[config.mk]
export PLATFORM = ihp-sg13g2
export DESIGN_NAME = mc_ctrl_unit
export DESIGN_NICKNAME = d
export VERILOG_FILES = /design/src/rtl/mc_ctrl_pkg.sv /design/src/rtl/mc_alu_ctrl_dec.sv /design/src/rtl/mc_ctrl_unit.sv
export SDC_FILE = /design/constraint.sdc
export NUM_CORES = 1
export LEC_CHECK = 0
export BUFFER_PORTS_ARGS = -buffer_cell sg13g2_buf_2
export CAP_MARGIN = 20
export CORE_MARGIN = 18
export CORE_UTILIZATION = 45
export DETAILED_ROUTE_END_ITERATION = 16
export GPL_ROUTABILITY_DRIVEN = 0
export GPL_TIMING_DRIVEN = 1
export PLACE_DENSITY = 0.73
export SYNTH_ARGS = -nofsm -noshare
export SYNTH_HDL_FRONTEND = slang
export SYNTH_SLANG_ARGS = --single-unit
[constraint.sdc]
create_clock -name clk -period 2.4 [get_ports clk]
set_input_delay 0.36 -clock clk [delete_from_list [all_inputs] [get_ports clk]]
set_output_delay 0.36 -clock clk [all_outputs]
set_load 0.05 [all_outputs]
[src/rtl/mc_ctrl_pkg.sv]
// Shared types and constants for the multi-cycle MIPS control unit.
// Optional macro MC_CTRL_ILLEGAL_TRAP_EN adds the terminal TRAP state.
package mc_ctrl_pkg;

    typedef enum logic [3:0] {
        ST_FETCH,
        ST_DECODE,
        ST_EX_R,
        ST_EX_I,
        ST_MEM_ADDR,
        ST_MEM_RD,
        ST_MEM_WR,
        ST_WB_R,
        ST_WB_I,
        ST_WB_MEM,
        ST_BRANCH,
        ST_JUMP
`ifdef MC_CTRL_ILLEGAL_TRAP_EN
        , ST_TRAP
`endif
    } state_t;

    // Where DECODE sends an instruction it does not recognise
`ifdef MC_CTRL_ILLEGAL_TRAP_EN
    localparam state_t ST_ILLEGAL = ST_TRAP;
`else
    localparam state_t ST_ILLEGAL = ST_FETCH;
`endif

    localparam logic [5:0] OP_RTYPE = 6'h00;
    localparam logic [5:0] OP_ADDI  = 6'h08;
    localparam logic [5:0] OP_LW    = 6'h23;
    localparam logic [5:0] OP_SW    = 6'h2B;
    localparam logic [5:0] OP_BEQ   = 6'h04;
    localparam logic [5:0] OP_J     = 6'h02;

    localparam logic [5:0] FN_ADD = 6'h20;
    localparam logic [5:0] FN_SUB = 6'h22;
    localparam logic [5:0] FN_AND = 6'h24;
    localparam logic [5:0] FN_OR  = 6'h25;
    localparam logic [5:0] FN_SLT = 6'h2A;

    localparam logic [2:0] ALU_ADD = 3'b010;
    localparam logic [2:0] ALU_SUB = 3'b110;
    localparam logic [2:0] ALU_AND = 3'b000;
    localparam logic [2:0] ALU_OR  = 3'b001;
    localparam logic [2:0] ALU_SLT = 3'b111;

    localparam logic [1:0] SB_RT     = 2'd0;
    localparam logic [1:0] SB_FOUR   = 2'd1;
    localparam logic [1:0] SB_IMM    = 2'd2;
    localparam logic [1:0] SB_IMM_X4 = 2'd3;

    typedef struct packed {
        logic       mem_req;
        logic       mem_we;
        logic       mem_addr_sel;
        logic       alu_src_a;
        logic [1:0] alu_src_b;
        logic [2:0] alu_ctrl;
        logic       reg_write;
        logic       reg_dst;
        logic       mem_to_reg;
    } ctrl_t;

    // Word-aligned, sign-extended branch displacement
    function automatic logic [31:0] branch_offset(input logic [15:0] imm);
        return {{14{imm[15]}}, imm, 2'b00};
    endfunction

    // Strobe set for a state; r_alu is the funct-derived ALU op for R-type
    function automatic ctrl_t state_ctrl(input state_t st, input logic [2:0] r_alu);
        ctrl_t c;
        c = '0;
        case (st)
            ST_FETCH:    c.mem_req = 1'b1;
            ST_EX_R: begin
                c.alu_src_a = 1'b1;
                c.alu_src_b = SB_RT;
                c.alu_ctrl  = r_alu;
            end
            ST_EX_I, ST_MEM_ADDR: begin
                c.alu_src_a = 1'b1;
                c.alu_src_b = SB_IMM;
                c.alu_ctrl  = ALU_ADD;
            end
            ST_MEM_RD: begin
                c.mem_req      = 1'b1;
                c.mem_addr_sel = 1'b1;
            end
            ST_MEM_WR: begin
                c.mem_req      = 1'b1;
                c.mem_addr_sel = 1'b1;
                c.mem_we       = 1'b1;
            end
            ST_WB_R: begin
                c.reg_write = 1'b1;
                c.reg_dst   = 1'b1;
            end
            ST_WB_I:     c.reg_write = 1'b1;
            ST_WB_MEM: begin
                c.reg_write  = 1'b1;
                c.mem_to_reg = 1'b1;
            end
            ST_BRANCH: begin
                c.alu_src_a = 1'b1;
                c.alu_src_b = SB_RT;
                c.alu_ctrl  = ALU_SUB;
            end
            default:     c = '0;
        endcase
        return c;
    endfunction

endpackage

[src/rtl/mc_alu_ctrl_dec.sv]
// R-type funct decoder: ALU operation plus a legality flag.
// Unaffected by MC_CTRL_ILLEGAL_TRAP_EN.
module mc_alu_ctrl_dec
    import mc_ctrl_pkg::*;
(
    input  logic [5:0] funct,
    output logic [2:0] alu_ctrl,
    output logic       legal
);

    // Map the supported functs; anything else is flagged illegal
    always_comb begin
        alu_ctrl = ALU_AND;
        legal    = 1'b0;
        case (funct)
            FN_ADD: begin alu_ctrl = ALU_ADD; legal = 1'b1; end
            FN_SUB: begin alu_ctrl = ALU_SUB; legal = 1'b1; end
            FN_AND: begin alu_ctrl = ALU_AND; legal = 1'b1; end
            FN_OR:  begin alu_ctrl = ALU_OR;  legal = 1'b1; end
            FN_SLT: begin alu_ctrl = ALU_SLT; legal = 1'b1; end
            default: begin alu_ctrl = ALU_AND; legal = 1'b0; end
        endcase
    end

endmodule

[src/rtl/mc_ctrl_unit.sv]
// Multi-cycle control unit: owns PC and IR, sequences fetch through
// writeback and drives all datapath strobes as registered outputs.
// Define MC_CTRL_ILLEGAL_TRAP_EN to make illegal instructions trap.
module mc_ctrl_unit
    import mc_ctrl_pkg::*;
#(
    parameter logic [31:0] RESET_PC = 32'h0000_0000
) (
    input  logic        clk,
    input  logic        rst_n,
    output logic        mem_req,
    output logic        mem_we,
    output logic        mem_addr_sel,
    input  logic        mem_ack,
    input  logic [31:0] mem_rdata,
    output logic [31:0] instr,
    output logic [31:0] pc,
    input  logic        alu_zero,
    output logic        alu_src_a,
    output logic [1:0]  alu_src_b,
    output logic [2:0]  alu_ctrl,
    output logic        reg_write,
    output logic        reg_dst,
    output logic        mem_to_reg,
    output logic        trap
);

    state_t      state;
    state_t      nxt_state;
    logic [31:0] nxt_pc;
    logic [31:0] nxt_ir;
    logic [2:0]  r_alu;
    logic        r_legal;
    logic [5:0]  opcode;
    ctrl_t       ctrl;

    assign opcode = instr[31:26];

    mc_alu_ctrl_dec u_alu_dec (
        .funct    (instr[5:0]),
        .alu_ctrl (r_alu),
        .legal    (r_legal)
    );

    // Next state, PC and IR from the current state, IR and memory handshake
    always_comb begin
        nxt_state = state;
        nxt_pc    = pc;
        nxt_ir    = instr;
        case (state)
            ST_FETCH: begin
                if (mem_ack) begin
                    nxt_ir    = mem_rdata;
                    nxt_pc    = pc + 32'd4;
                    nxt_state = ST_DECODE;
                end
            end
            ST_DECODE: begin
                case (opcode)
                    OP_RTYPE:     nxt_state = r_legal ? ST_EX_R : ST_ILLEGAL;
                    OP_ADDI:      nxt_state = ST_EX_I;
                    OP_LW, OP_SW: nxt_state = ST_MEM_ADDR;
                    OP_BEQ:       nxt_state = ST_BRANCH;
                    OP_J:         nxt_state = ST_JUMP;
                    default:      nxt_state = ST_ILLEGAL;
                endcase
            end
            ST_EX_R:     nxt_state = ST_WB_R;
            ST_EX_I:     nxt_state = ST_WB_I;
            ST_MEM_ADDR: nxt_state = (opcode == OP_SW) ? ST_MEM_WR : ST_MEM_RD;
            ST_MEM_RD:   if (mem_ack) nxt_state = ST_WB_MEM;
            ST_MEM_WR:   if (mem_ack) nxt_state = ST_FETCH;
            ST_WB_R, ST_WB_I, ST_WB_MEM: nxt_state = ST_FETCH;
            ST_BRANCH: begin
                if (alu_zero) nxt_pc = pc + branch_offset(instr[15:0]);
                nxt_state = ST_FETCH;
            end
            ST_JUMP: begin
                nxt_pc    = {pc[31:28], instr[25:0], 2'b00};
                nxt_state = ST_FETCH;
            end
`ifdef MC_CTRL_ILLEGAL_TRAP_EN
            ST_TRAP:     nxt_state = ST_TRAP;
`endif
            default:     nxt_state = ST_FETCH;
        endcase
    end

    // State, PC, IR and the strobes for the state being entered
    always_ff @(posedge clk or negedge rst_n) begin
        if (!rst_n) begin
            state <= ST_FETCH;
            pc    <= RESET_PC;
            instr <= '0;
            ctrl  <= state_ctrl(ST_FETCH, ALU_ADD);
`ifdef MC_CTRL_ILLEGAL_TRAP_EN
            trap  <= 1'b0;
`endif
        end else begin
            state <= nxt_state;
            pc    <= nxt_pc;
            instr <= nxt_ir;
            ctrl  <= state_ctrl(nxt_state, r_alu);
`ifdef MC_CTRL_ILLEGAL_TRAP_EN
            trap  <= (nxt_state == ST_TRAP);
`endif
        end
    end

`ifndef MC_CTRL_ILLEGAL_TRAP_EN
    assign trap = 1'b0;
`endif

    assign mem_req      = ctrl.mem_req;
    assign mem_we       = ctrl.mem_we;
    assign mem_addr_sel = ctrl.mem_addr_sel;
    assign alu_src_a    = ctrl.alu_src_a;
    assign alu_src_b    = ctrl.alu_src_b;
    assign alu_ctrl     = ctrl.alu_ctrl;
    assign reg_write    = ctrl.reg_write;
    assign reg_dst      = ctrl.reg_dst;
    assign mem_to_reg   = ctrl.mem_to_reg;

endmodule

==> results.sh, run 1 <==
export IMPL_die_area_um2=35300
export IMPL_yosysSeqAreaShare_pct=36.4
export IMPL_antenna_found_initial=0
export IMPL_clkPwrFrac_pct=20.1
export IMPL_power_leakage_nw=688
export IMPL_die_w_um=188
export IMPL_slew_limit_headroom_pct=81.9
export IMPL_dr_first_iter_drc_count=477
export IMPL_grt_pass1_wl_mm=38.3
export IMPL_post_route_util_pct=55.1
export IMPL_die_h_um=188
export IMPL_cp_slowest_cell="buf_1"
export IMPL_postLayoutSetupSlackWorst_ns=0.203
export IMPL_ant_nets=0
export IMPL_fmax_ghz=0.455
export IMPL_end_kind="flip-flop"
export IMPL_violations="fanout limit"
export IMPL_crit_required_ns=2.58
export IMPL_fin_crit_sh_pct=91.6
export IMPL_outcome="finished with violations"
export IMPL_drv_fanout=1
export IMPL_worstSetupPathType="reg2reg"
export IMPL_synthTopCellsByArea="dfrbpq_1, o21ai_1, mux2_1"
export IMPL_path_buf_inv=5
export IMPL_grt_max_degree=17
export IMPL_skew_ns=0.00937
export IMPL_grt_pass1_vias=5863
export IMPL_fin_setup_tns_ns=0
export IMPL_drv_slew=0
export IMPL_cts_made_buffers=17
export IMPL_whs_ns=0.217
export IMPL_vdd_drop_max_mv=11.8
export IMPL_p_sw_share_pct=38.7
export IMPL_post_drt_wl_per_cell_um=26.6
export IMPL_p_per_area_nw_per_um2=583
export IMPL_synth_cell_type_count=35
export IMPL_synth_top_cell_by_area="dfrbpq_1"
export IMPL_crit_fanout=8
export IMPL_drv_cap=0
export IMPL_synth_most_common_cell="o21ai_1"
export IMPL_synthFlopType="dfrbpq_1"
export IMPL_htreeDepth=4
export IMPL_hold_class="in2reg"
export IMPL_cts_resized=0
export IMPL_layout_nets=944
export IMPL_synth_common_cells="o21ai_1, dfrbpq_1, nand2_1"
export IMPL_dp_hpwl_mm=18.9
export IMPL_internal_power_mw=4.39
export IMPL_postSynthCellCount=752
export IMPL_yosys_warnings=1
export IMPL_regMostFlops="instr"
export IMPL_portBuffers=108
export IMPL_avgSynthCellArea_um2=13.8
export IMPL_gr_total_overflow=0
export IMPL_drive_gt1_share_pct=15.6
export IMPL_seq_power_share_pct=37.7
export IMPL_tritoncts="done"
export IMPL_cpLargestDelayFamily="buffers and inverters"
export IMPL_top_regs="instr (32), pc (30), state (4)"
export IMPL_grt_use_total_pct=9.24
export IMPL_area_growth_syn_to_layout_pct=18.5
export IMPL_max_stage_delay_ns=0.22
export IMPL_syn_area_um2=10400
export IMPL_clk_pin_slew_ns=0.03
export IMPL_drc=0
export IMPL_core_um2=22300
export IMPL_critPathArrivalTime_ns=2.38
export IMPL_fin_cells=909
export IMPL_dpl_worst_slack_ns=0.174
export IMPL_switchingPower_mw=2.77
export IMPL_placedCellCount=887
export IMPL_largest_register_ffs=32
export IMPL_clkSinkCount=77
export IMPL_num_antenna_cells=0
export IMPL_cpMostUsedCell="buf_1"
export IMPL_cts_buffer_depth=2
export IMPL_min_period_ns=2.20
export IMPL_worst_pin_slew_ns=0.453
export IMPL_hold_violations=0
export IMPL_start_util_pct=46.5
export IMPL_cp_cell_sequence="nand3b_1 -> buf_4 -> buf_1 -> or3_1 -> a21o_1 -> a221oi_1 -> buf_1 -> a21oi_2 -> buf_1 -> nand3b_1 -> buf_1 -> nor3_1 -> o21ai_1 -> nand2_1 -> nor4_1"
export IMPL_tap_cells=0
export IMPL_placed_area_um2=11500
export IMPL_vias_per_cell=6.49
export IMPL_vias=5896
export IMPL_start_kind="flip-flop"
export IMPL_clk_latency_ns=0.30
export IMPL_fp_row_count=39
export IMPL_pwr_share_comb_pct=42.2
export IMPL_setup_viol=0
export IMPL_cts_root_buf="buf_8"
export IMPL_wl_mm=24.2
export IMPL_fillers=1304
export IMPL_final_cell_area_um2=12300
export IMPL_drt_pass1_iterations=4
export IMPL_ios=113
export IMPL_synth_seq_cells=77
export IMPL_synth_top_area_share_pct=36.4
export IMPL_rsz0062_at_grt="false"
export IMPL_totalPowerFinal_mw=7.16
-- layout make-up --
| class | instances | area (µm²) | area share, % |
|---|---|---|---|
| repair buffers | 208 | 1750 | 14.2 |
| clock inverters | 3 | 16.3 | 0.133 |
| clock buffers | 17 | 749 | 6.10 |
| inverters | 40 | 218 | 1.77 |
| tie cells | 4 | 29.0 | 0.236 |
| multi-input cells | 560 | 5750 | 46.8 |
| flip-flops and latches | 77 | 3770 | 30.7 |
-- kinds of logic after synthesis --
family	count (synthesis)	synth area share [%]
flip-flops	77	36.4
AND/OR/NAND/NOR	299	25.9
other	1	0.0700
multiplexers	35	6.13
AO/OA/AOI/OAI	198	19.5
buffers and inverters	114	8.07
XOR/XNOR	28	3.92
-- layer usage --
layer,vias to the layer above,wire length [µm],GRT usage (%)
Metal5,-,0,0
Metal4,0,1280,0
Metal3,237,11200,15.2
Metal2,2650,11700,22.6
Metal1,3009,-,-
-- cell usage in the layout (no fill, tap or decap), drive strengths merged, types with 23 or more instances in the layout --
master	netlist	final
o21ai	80	80
nand2	74	74
inv	40	43
xnor2	26	26
nor3	23	23
nand3	28	28
mux2	35	35
buf	74	225
a21oi	49	49
dfrbpq	77	77
nor2	61	61
a22oi	38	38
-- tightest hold or removal path, stage by stage --
cell,delay [ns]
buf_2,0.06
nand2_1,0.03
o21ai_1,0.03
-- worst paths after layout --
kind | startpoint | slack [ns] | cells after the start | to
setup / recovery | state[2] | 0.20 | 15 | pc[13]
hold / removal | mem_rdata[7] | 0.22 | 3 | instr[7]
setup reg to reg | state[2] | 0.20 | 15 | pc[13]
hold reg to reg | pc[31] | 0.28 | 1 | pc[31]
max in group asynchronous | rst_n | 1.43 | 4 | instr[26]
min in group asynchronous | rst_n | 0.34 | 1 | pc[9]
-- power by group through the flow --
| stage | clock [mW] | sequential (mW) | combinational [mW] |
|---|---|---|---|
| global route | 1.50 | 2.77 | 3.28 |
| CTS | 1.46 | 2.70 | 3.02 |
| floorplan | 0 | 3.22 | 1.65 |
| finish | 1.44 | 2.70 | 3.02 |
| detailed placement | 0 | 2.71 | 3.01 |
| global placement | 0 | 2.70 | 2.98 |
-- timing repair --
item,4_1_cts,5_1_grt
setup buffers,0,2
hold buffers,0,0
endpoints found under the setup margin,0,10
(Power assumes the default switching activity.)
==> run 2: changes to the inputs <==
==> constraint.sdc (replaced) <==
create_clock -name clk -period 2.24 [get_ports clk]
set_input_delay 0.336 -clock clk [delete_from_list [all_inputs] [get_ports clk]]
set_output_delay 0.336 -clock clk [all_outputs]
set_load 0.05 [all_outputs]
==> run 2 against run 1 <==
- the run still ends with fanout limit unresolved
- global-route usage rose by 0.11 points
- maximum frequency increased by 6.1%
- cell count increased by 1.3%
- sequential power increased by 7%
- sequential share of layout area decreased by 0.31 points
- clock power increased by 6%
- clock-buffer cell count is the same
==> results.sh, run 2 (synthesized netlist as in run 1, its figures left out) <==
export IMPL_post_drt_wl_per_cell_um=26.8
export IMPL_drive_gt1_share_pct=16.8
export IMPL_portBuffers=108
export IMPL_top_regs="instr (32), pc (30), state (4)"
export IMPL_layout_nets=956
export IMPL_start_util_pct=46.5
export IMPL_cpLargestDelayFamily="compound AO/OA/AOI/OAI gates"
export IMPL_clkSinkCount=77
export IMPL_worst_path_stages=14
export IMPL_fp_row_count=39
export IMPL_hold_class="in2reg"
export IMPL_fin_crit_sh_pct=92.5
export IMPL_cts_root_buf="buf_8"
export IMPL_clk_latency_ns=0.30
export IMPL_clk_pin_slew_ns=0.03
export IMPL_ios=113
export IMPL_crit_start="state[2]"
export IMPL_worstSetupPathType="reg2reg"
export IMPL_regToRegSetupSlack_ns=0.17
export IMPL_htreeDepth=4
export IMPL_r2r_cells=14
export IMPL_cts_buffer_depth=2
export IMPL_dr_first_iter_drc_count=409
export IMPL_area_growth_syn_to_layout_pct=19.7
export IMPL_totalPowerFinal_mw=7.72
export IMPL_crit_fanout=8
export IMPL_fin_setup_tns_ns=0
export IMPL_power_leakage_nw=678
export IMPL_antenna_found_initial=0
export IMPL_layout_commonest_cell="buf_2"
export IMPL_grt_pass1_vias=5904
export IMPL_p_per_area_nw_per_um2=622
export IMPL_final_cell_mix="buf_2, buf_1, o21ai_1, dfrbpq_1, nand2_1"
export IMPL_critPathCapture="pc[25]"
export IMPL_drt_pass1_iterations=5
export IMPL_crit_required_ns=2.42
export IMPL_dp_hpwl_mm=19.2
export IMPL_drv_fanout=1
export IMPL_violations="fanout limit"
export IMPL_die_area_um2=35300
export IMPL_skew_ns=0.0138
export IMPL_largest_register_ffs=32
export IMPL_hold_violations=0
export IMPL_gr_total_overflow=0
export IMPL_vias_per_cell=6.45
export IMPL_drc=0
export IMPL_path_buf_inv=4
export IMPL_vdd_drop_max_mv=6.59
export IMPL_grt_pass1_wl_mm=38.9
export IMPL_end_kind="flip-flop"
export IMPL_fillers=1308
export IMPL_die_h_um=188
export IMPL_wl_mm=24.7
export IMPL_tap_cells=0
export IMPL_vias=5938
export IMPL_die_w_um=188
export IMPL_drv_cap=0
export IMPL_outcome="finished with violations"
export IMPL_ant_nets=0
export IMPL_cp_slowest_cell="dfrbpq_1"
export IMPL_cp_cell_sequence="nand3b_1 -> buf_4 -> nor2_2 -> buf_2 -> o21ai_1 -> a221oi_1 -> a221oi_1 -> buf_2 -> o21ai_1 -> a21o_2 -> buf_8 -> mux2_1 -> mux2_1 -> nand2_1"
export IMPL_slew_limit_headroom_pct=85.2
export IMPL_fmax_ghz=0.483
export IMPL_grt_max_degree=17
export IMPL_critPathArrivalTime_ns=2.26
export IMPL_regMostFlops="instr"
export IMPL_min_period_ns=2.07
export IMPL_r2r_end="pc[25]"
export IMPL_worst_pin_slew_ns=0.371
export IMPL_num_antenna_cells=0
export IMPL_reg2reg_from="state[2]"
export IMPL_tritoncts="done"
export IMPL_setup_viol=0
export IMPL_drv_slew=0
export IMPL_start_kind="flip-flop"
export IMPL_cts_made_buffers=17
export IMPL_core_um2=22300
export IMPL_grt_use_total_pct=9.35
export IMPL_max_stage_delay_ns=0.21
-- run 2: cell count changes in the layout (fill, tap and decap cells not counted), sizes merged --
cell	before	now
buf	225	237
-- run 2: area by class of cell --
class / count / area [µm²] / share of cell area (%)
multi-input cells: 560 / 5770 / 46.5
flip-flops and latches: 77 / 3770 / 30.4
repair buffers: 220 / 1850 / 14.9
clock buffers: 17 / 749 / 6.04
inverters: 40 / 218 / 1.75
tie cells: 4 / 29.0 / 0.234
clock inverters: 3 / 16.3 / 0.132
-- run 2: worst min path at each step --
stage,start,to,slack [ns],depth (start not counted)
6_report,mem_rdata[9],instr[9],0.19,3
5_1_grt,mem_rdata[8],instr[8],0.16,3
3_5_place_dp,pc[31],pc[31],0.28,1
4_1_cts,mem_rdata[5],instr[5],0.17,3
2_1_floorplan,state[3],reg_write,0.25,1
3_3_place_gp,pc[31],pc[31],0.28,1
-- run 2: tightest hold or removal path, stage by stage --
cell and delay (ns):
buf_2 0.06, nand2_1 0.03, o21ai_1 0.04
-- run 2: power by group --
part | switching [mW] | internal, mW
registers | 0.356 | 2.53
clock network | 0.462 | 1.07
logic | 2.17 | 1.12
total | 2.99 | 4.73
-- run 2: metal layers --
metal	track usage (%)	vias up	wire length, µm
Metal5	0	-	12
Metal4	0	5	1110
Metal3	15.0	199	11200
Metal2	23.3	2705	12400
Metal1	-	3029	-
-- run 2: repair_timing --
item                                    4_1_cts  5_1_grt
pin swaps                                     0        3
endpoints found under the setup margin        1       14
hold buffers                                  0        0
setup buffers                                 2        6
gates resized for setup                       0       12
-- run 2: through the flow --
step | cell area [µm²] | instances | hold slack [ns] | worst slack [ns] | utilization (%)
after detailed placement | 11500 | 893 | 0.279 | 0.00607 | 51.7
after global placement | 11500 | 893 | 0.280 | 0.107 | 51.7
after CTS | 12300 | 915 | 0.174 | 0.138 | 55.3
final | 12400 | 921 | 0.189 | 0.168 | 55.7
after global routing | 12400 | 921 | 0.162 | -0.00541 | 55.7
after floorplan | 10400 | 755 | 0.252 | 0.117 | -
==> run 3: changes to the inputs <==
--- a/config.mk
+++ b/config.mk
@@ -5,6 +5,7 @@
 export SDC_FILE = /design/constraint.sdc
 export NUM_CORES = 1
 export LEC_CHECK = 0
+export ABC_AREA = 1
 export BUFFER_PORTS_ARGS = -buffer_cell sg13g2_buf_2
 export CAP_MARGIN = 20
 export CORE_MARGIN = 18
@@ -12,7 +13,7 @@
 export DETAILED_ROUTE_END_ITERATION = 16
 export GPL_ROUTABILITY_DRIVEN = 0
 export GPL_TIMING_DRIVEN = 1
-export PLACE_DENSITY = 0.73
+export PLACE_DENSITY = 0.75
 export SYNTH_ARGS = -nofsm -noshare
 export SYNTH_HDL_FRONTEND = slang
 export SYNTH_SLANG_ARGS = --single-unit
==> constraint.sdc (replaced) <==
create_clock -name clk -period 2.2 [get_ports clk]
set_input_delay 0.33 -clock clk [delete_from_list [all_inputs] [get_ports clk]]
set_output_delay 0.33 -clock clk [all_outputs]
set_load 0.05 [all_outputs]
==> run 3 against run 2 <==
- the run ends with fanout limit, setup timing unresolved
- sequential power barely moved
- wire length fell by 23%
- cell area fell by 16%
- via count fell by 23%
- non-clock buffer count rose by 2
- clock-buffer cell count rose by 12
- sequential share of layout area rose by 6.0 points
- clock power fell by 33%
- synthesized cell count fell by 26%
- maximum frequency fell by 13%
- register-to-register slack got worse by 0.35 ns
- utilization rose by 2.7 points
- critical endpoint is now pc[30]
==> results.sh, run 3 <==
export IMPL_drv_slew=0
export IMPL_cpMostUsedCell="nand2_2"
export IMPL_skew_ns=0.0163
export IMPL_switchingPower_mw=2.37
export IMPL_start_util_pct=46.1
export IMPL_die_w_um=171
export IMPL_post_drt_wl_per_cell_um=24.0
export IMPL_synth_top_area_share_pct=46.1
export IMPL_drc=0
export IMPL_ios=113
export IMPL_drv_cap=0
export IMPL_fmax_ghz=0.420
export IMPL_grt_pass1_vias=4526
export IMPL_synth_cell_type_count=33
export IMPL_grt_use_total_pct=8.72
export IMPL_num_antenna_cells=0
export IMPL_fin_crit_sh_pct=108
export IMPL_regMostFlops="instr"
export IMPL_clkSinkCount=77
export IMPL_end_kind="flip-flop"
export IMPL_largest_register_ffs=32
export IMPL_avgSynthCellArea_um2=14.6
export IMPL_yosysSeqAreaShare_pct=46.1
export IMPL_critPathArrivalTime_ns=2.60
export IMPL_post_route_util_pct=58.4
export IMPL_fin_setup_tns_ns=-0.730
export IMPL_core_um2=17800
export IMPL_yosys_warnings=1
export IMPL_grt_pass1_wl_mm=29.0
export IMPL_tritoncts="done"
export IMPL_fillers=960
export IMPL_cp_slowest_cell="dfrbpq_2"
export IMPL_tap_cells=0
export IMPL_placedCellCount=708
export IMPL_vdd_drop_max_mv=9.96
export IMPL_vias_per_cell=5.79
export IMPL_area_growth_syn_to_layout_pct=26.7
export IMPL_internal_power_mw=3.98
export IMPL_worstSetupPathType="reg2reg"
export IMPL_slew_limit_headroom_pct=83.5
export IMPL_layout_commonest_cell="buf_1"
export IMPL_dr_first_iter_drc_count=294
export IMPL_start_kind="flip-flop"
export IMPL_layout_nets=816
export IMPL_crit_fanout=3
export IMPL_htreeDepth=4
export IMPL_pwr_share_comb_pct=38.2
export IMPL_syn_area_um2=8190
export IMPL_top_regs="instr (32), pc (30), state (4)"
export IMPL_clk_latency_ns=0.35
export IMPL_dpl_worst_slack_ns=-0.0828
export IMPL_hold_class="in2reg"
export IMPL_grt_max_degree=17
export IMPL_drive_gt1_share_pct=24.2
export IMPL_power_leakage_nw=526
export IMPL_portBuffers=108
export IMPL_synth_seq_cells=77
export IMPL_postSynthCellCount=560
export IMPL_regArea_um2=3780
export IMPL_drv_fanout=1
export IMPL_vias=4594
export IMPL_rsz0062_at_grt="true"
export IMPL_p_sw_share_pct=37.4
export IMPL_postLayoutSetupSlackWorst_ns=-0.179
export IMPL_die_h_um=171
export IMPL_antenna_found_initial=0
export IMPL_violations="fanout limit, setup timing"
export IMPL_crit_required_ns=2.42
export IMPL_final_cell_mix="buf_1, buf_2, inv_1, dfrbpq_1, nor2_1"
export IMPL_synth_top_cell_by_area="dfrbpq_1"
export IMPL_hold_buffers=0
export IMPL_cts_made_buffers=17
export IMPL_ant_nets=0
export IMPL_synthTopCellsByArea="dfrbpq_1, o21ai_1, nor2_1"
export IMPL_cts_root_buf="buf_4"
export IMPL_synth_most_common_cell="dfrbpq_1"
export IMPL_worst_pin_slew_ns=0.414
export IMPL_multiInputGateArea_um2=3810
export IMPL_fp_row_count=35
export IMPL_hold_violations=0
export IMPL_synthFlopType="dfrbpq_1"
export IMPL_outcome="finished with violations"
export IMPL_clk_pin_slew_ns=0.04
export IMPL_p_per_area_nw_per_um2=612
export IMPL_drt_pass1_iterations=4
export IMPL_die_area_um2=29200
export IMPL_dp_hpwl_mm=14.3
export IMPL_cts_buffer_depth=2
export IMPL_synth_common_cells="dfrbpq_1, inv_1, nor2_1"
export IMPL_clkPwrFrac_pct=16.1
export IMPL_gr_total_overflow=0
export IMPL_fin_cells=793
export IMPL_min_period_ns=2.38
export IMPL_max_stage_delay_ns=0.20
export IMPL_wl_mm=19.1
export IMPL_setup_viol=9
export IMPL_seq_power_share_pct=45.7
[run 3: worst max-delay path: cells and delay by family, from the launching register on]
| family | cells | cell delay (ns) |
|---|---|---|
| simple gates | 30 | 1.76 |
| buf+inv | 3 | 0.23 |
| compound gates | 1 | 0.09 |
| flops | 1 | 0.20 |
[run 3: worst paths after layout]
| check | cells after the start | slack, ns | endpoint | from |
|---|---|---|---|---|
| setup reg to reg | 34 | -0.18 | pc[30] | state[1] |
| min in group asynchronous | 1 | 0.25 | reg_write | rst_n |
| hold reg to reg | 2 | 0.33 | instr[13] | instr[13] |
| max in group asynchronous | 3 | 1.42 | instr[19] | rst_n |
| setup / recovery | 34 | -0.18 | pc[30] | state[1] |
| hold / removal | 3 | 0.16 | instr[9] | mem_rdata[9] |
[run 3: final cells by class]
type	count	area share, %
Inverter	78	4.27
Sequential cell	77	36.4
Multi-Input combinational cell	380	36.7
Clock buffer	29	4.62
Tie cell	4	0.280
Timing Repair Buffer	222	17.6
Clock inverter	3	0.157
[run 3: kinds of logic after synthesis]
| group | Yosys count | synth area share, % |
|---|---|---|
| XOR/XNOR | 35 | 6.20 |
| other | 1 | 0.0886 |
| AO/OA/AOI/OAI | 127 | 15.0 |
| flip-flops | 77 | 46.1 |
| multiplexers | 16 | 3.54 |
| buffers and inverters | 102 | 7.87 |
| AND/OR/NAND/NOR | 202 | 21.2 |
[run 3: power by group through the flow]
| stage | clock network (mW) | logic (mW) | registers [mW] |
|---|---|---|---|
| 2_1_floorplan | 0 | 0.843 | 3.60 |
| 3_3_place_gp | 0 | 2.26 | 2.89 |
| 3_5_place_dp | 0 | 2.29 | 2.91 |
| 4_1_cts | 1.04 | 2.38 | 2.90 |
| 5_1_grt | 1.10 | 2.62 | 2.96 |
| 6_report | 1.02 | 2.43 | 2.90 |
[run 3: per-stage QoR]
stage               instance area [µm²]  hold slack (ns)  total power, mW
floorplan                          8210            0.370             4.44
global placement                   9430            0.308             5.16
detailed placement                 9430            0.318             5.21
finish                            10400            0.160             6.35
CTS                               10200            0.151             6.32
global route                      10400            0.120             6.68
[run 3: per-layer routing]
metal | GRT usage [%] | routed length [µm]
Metal5 | 0 | 10
Metal4 | 0.517 | 1190
Metal3 | 14.1 | 8260
Metal2 | 21.1 | 9610
[run 3: what timing repair did]
| action | 4_1_cts | 5_1_grt |
|---|---|---|
| gates resized for setup | 7 | 16 |
| setup endpoints to repair | 6 | 15 |
| pin swaps | 4 | 15 |
| setup buffers | 30 | 28 |
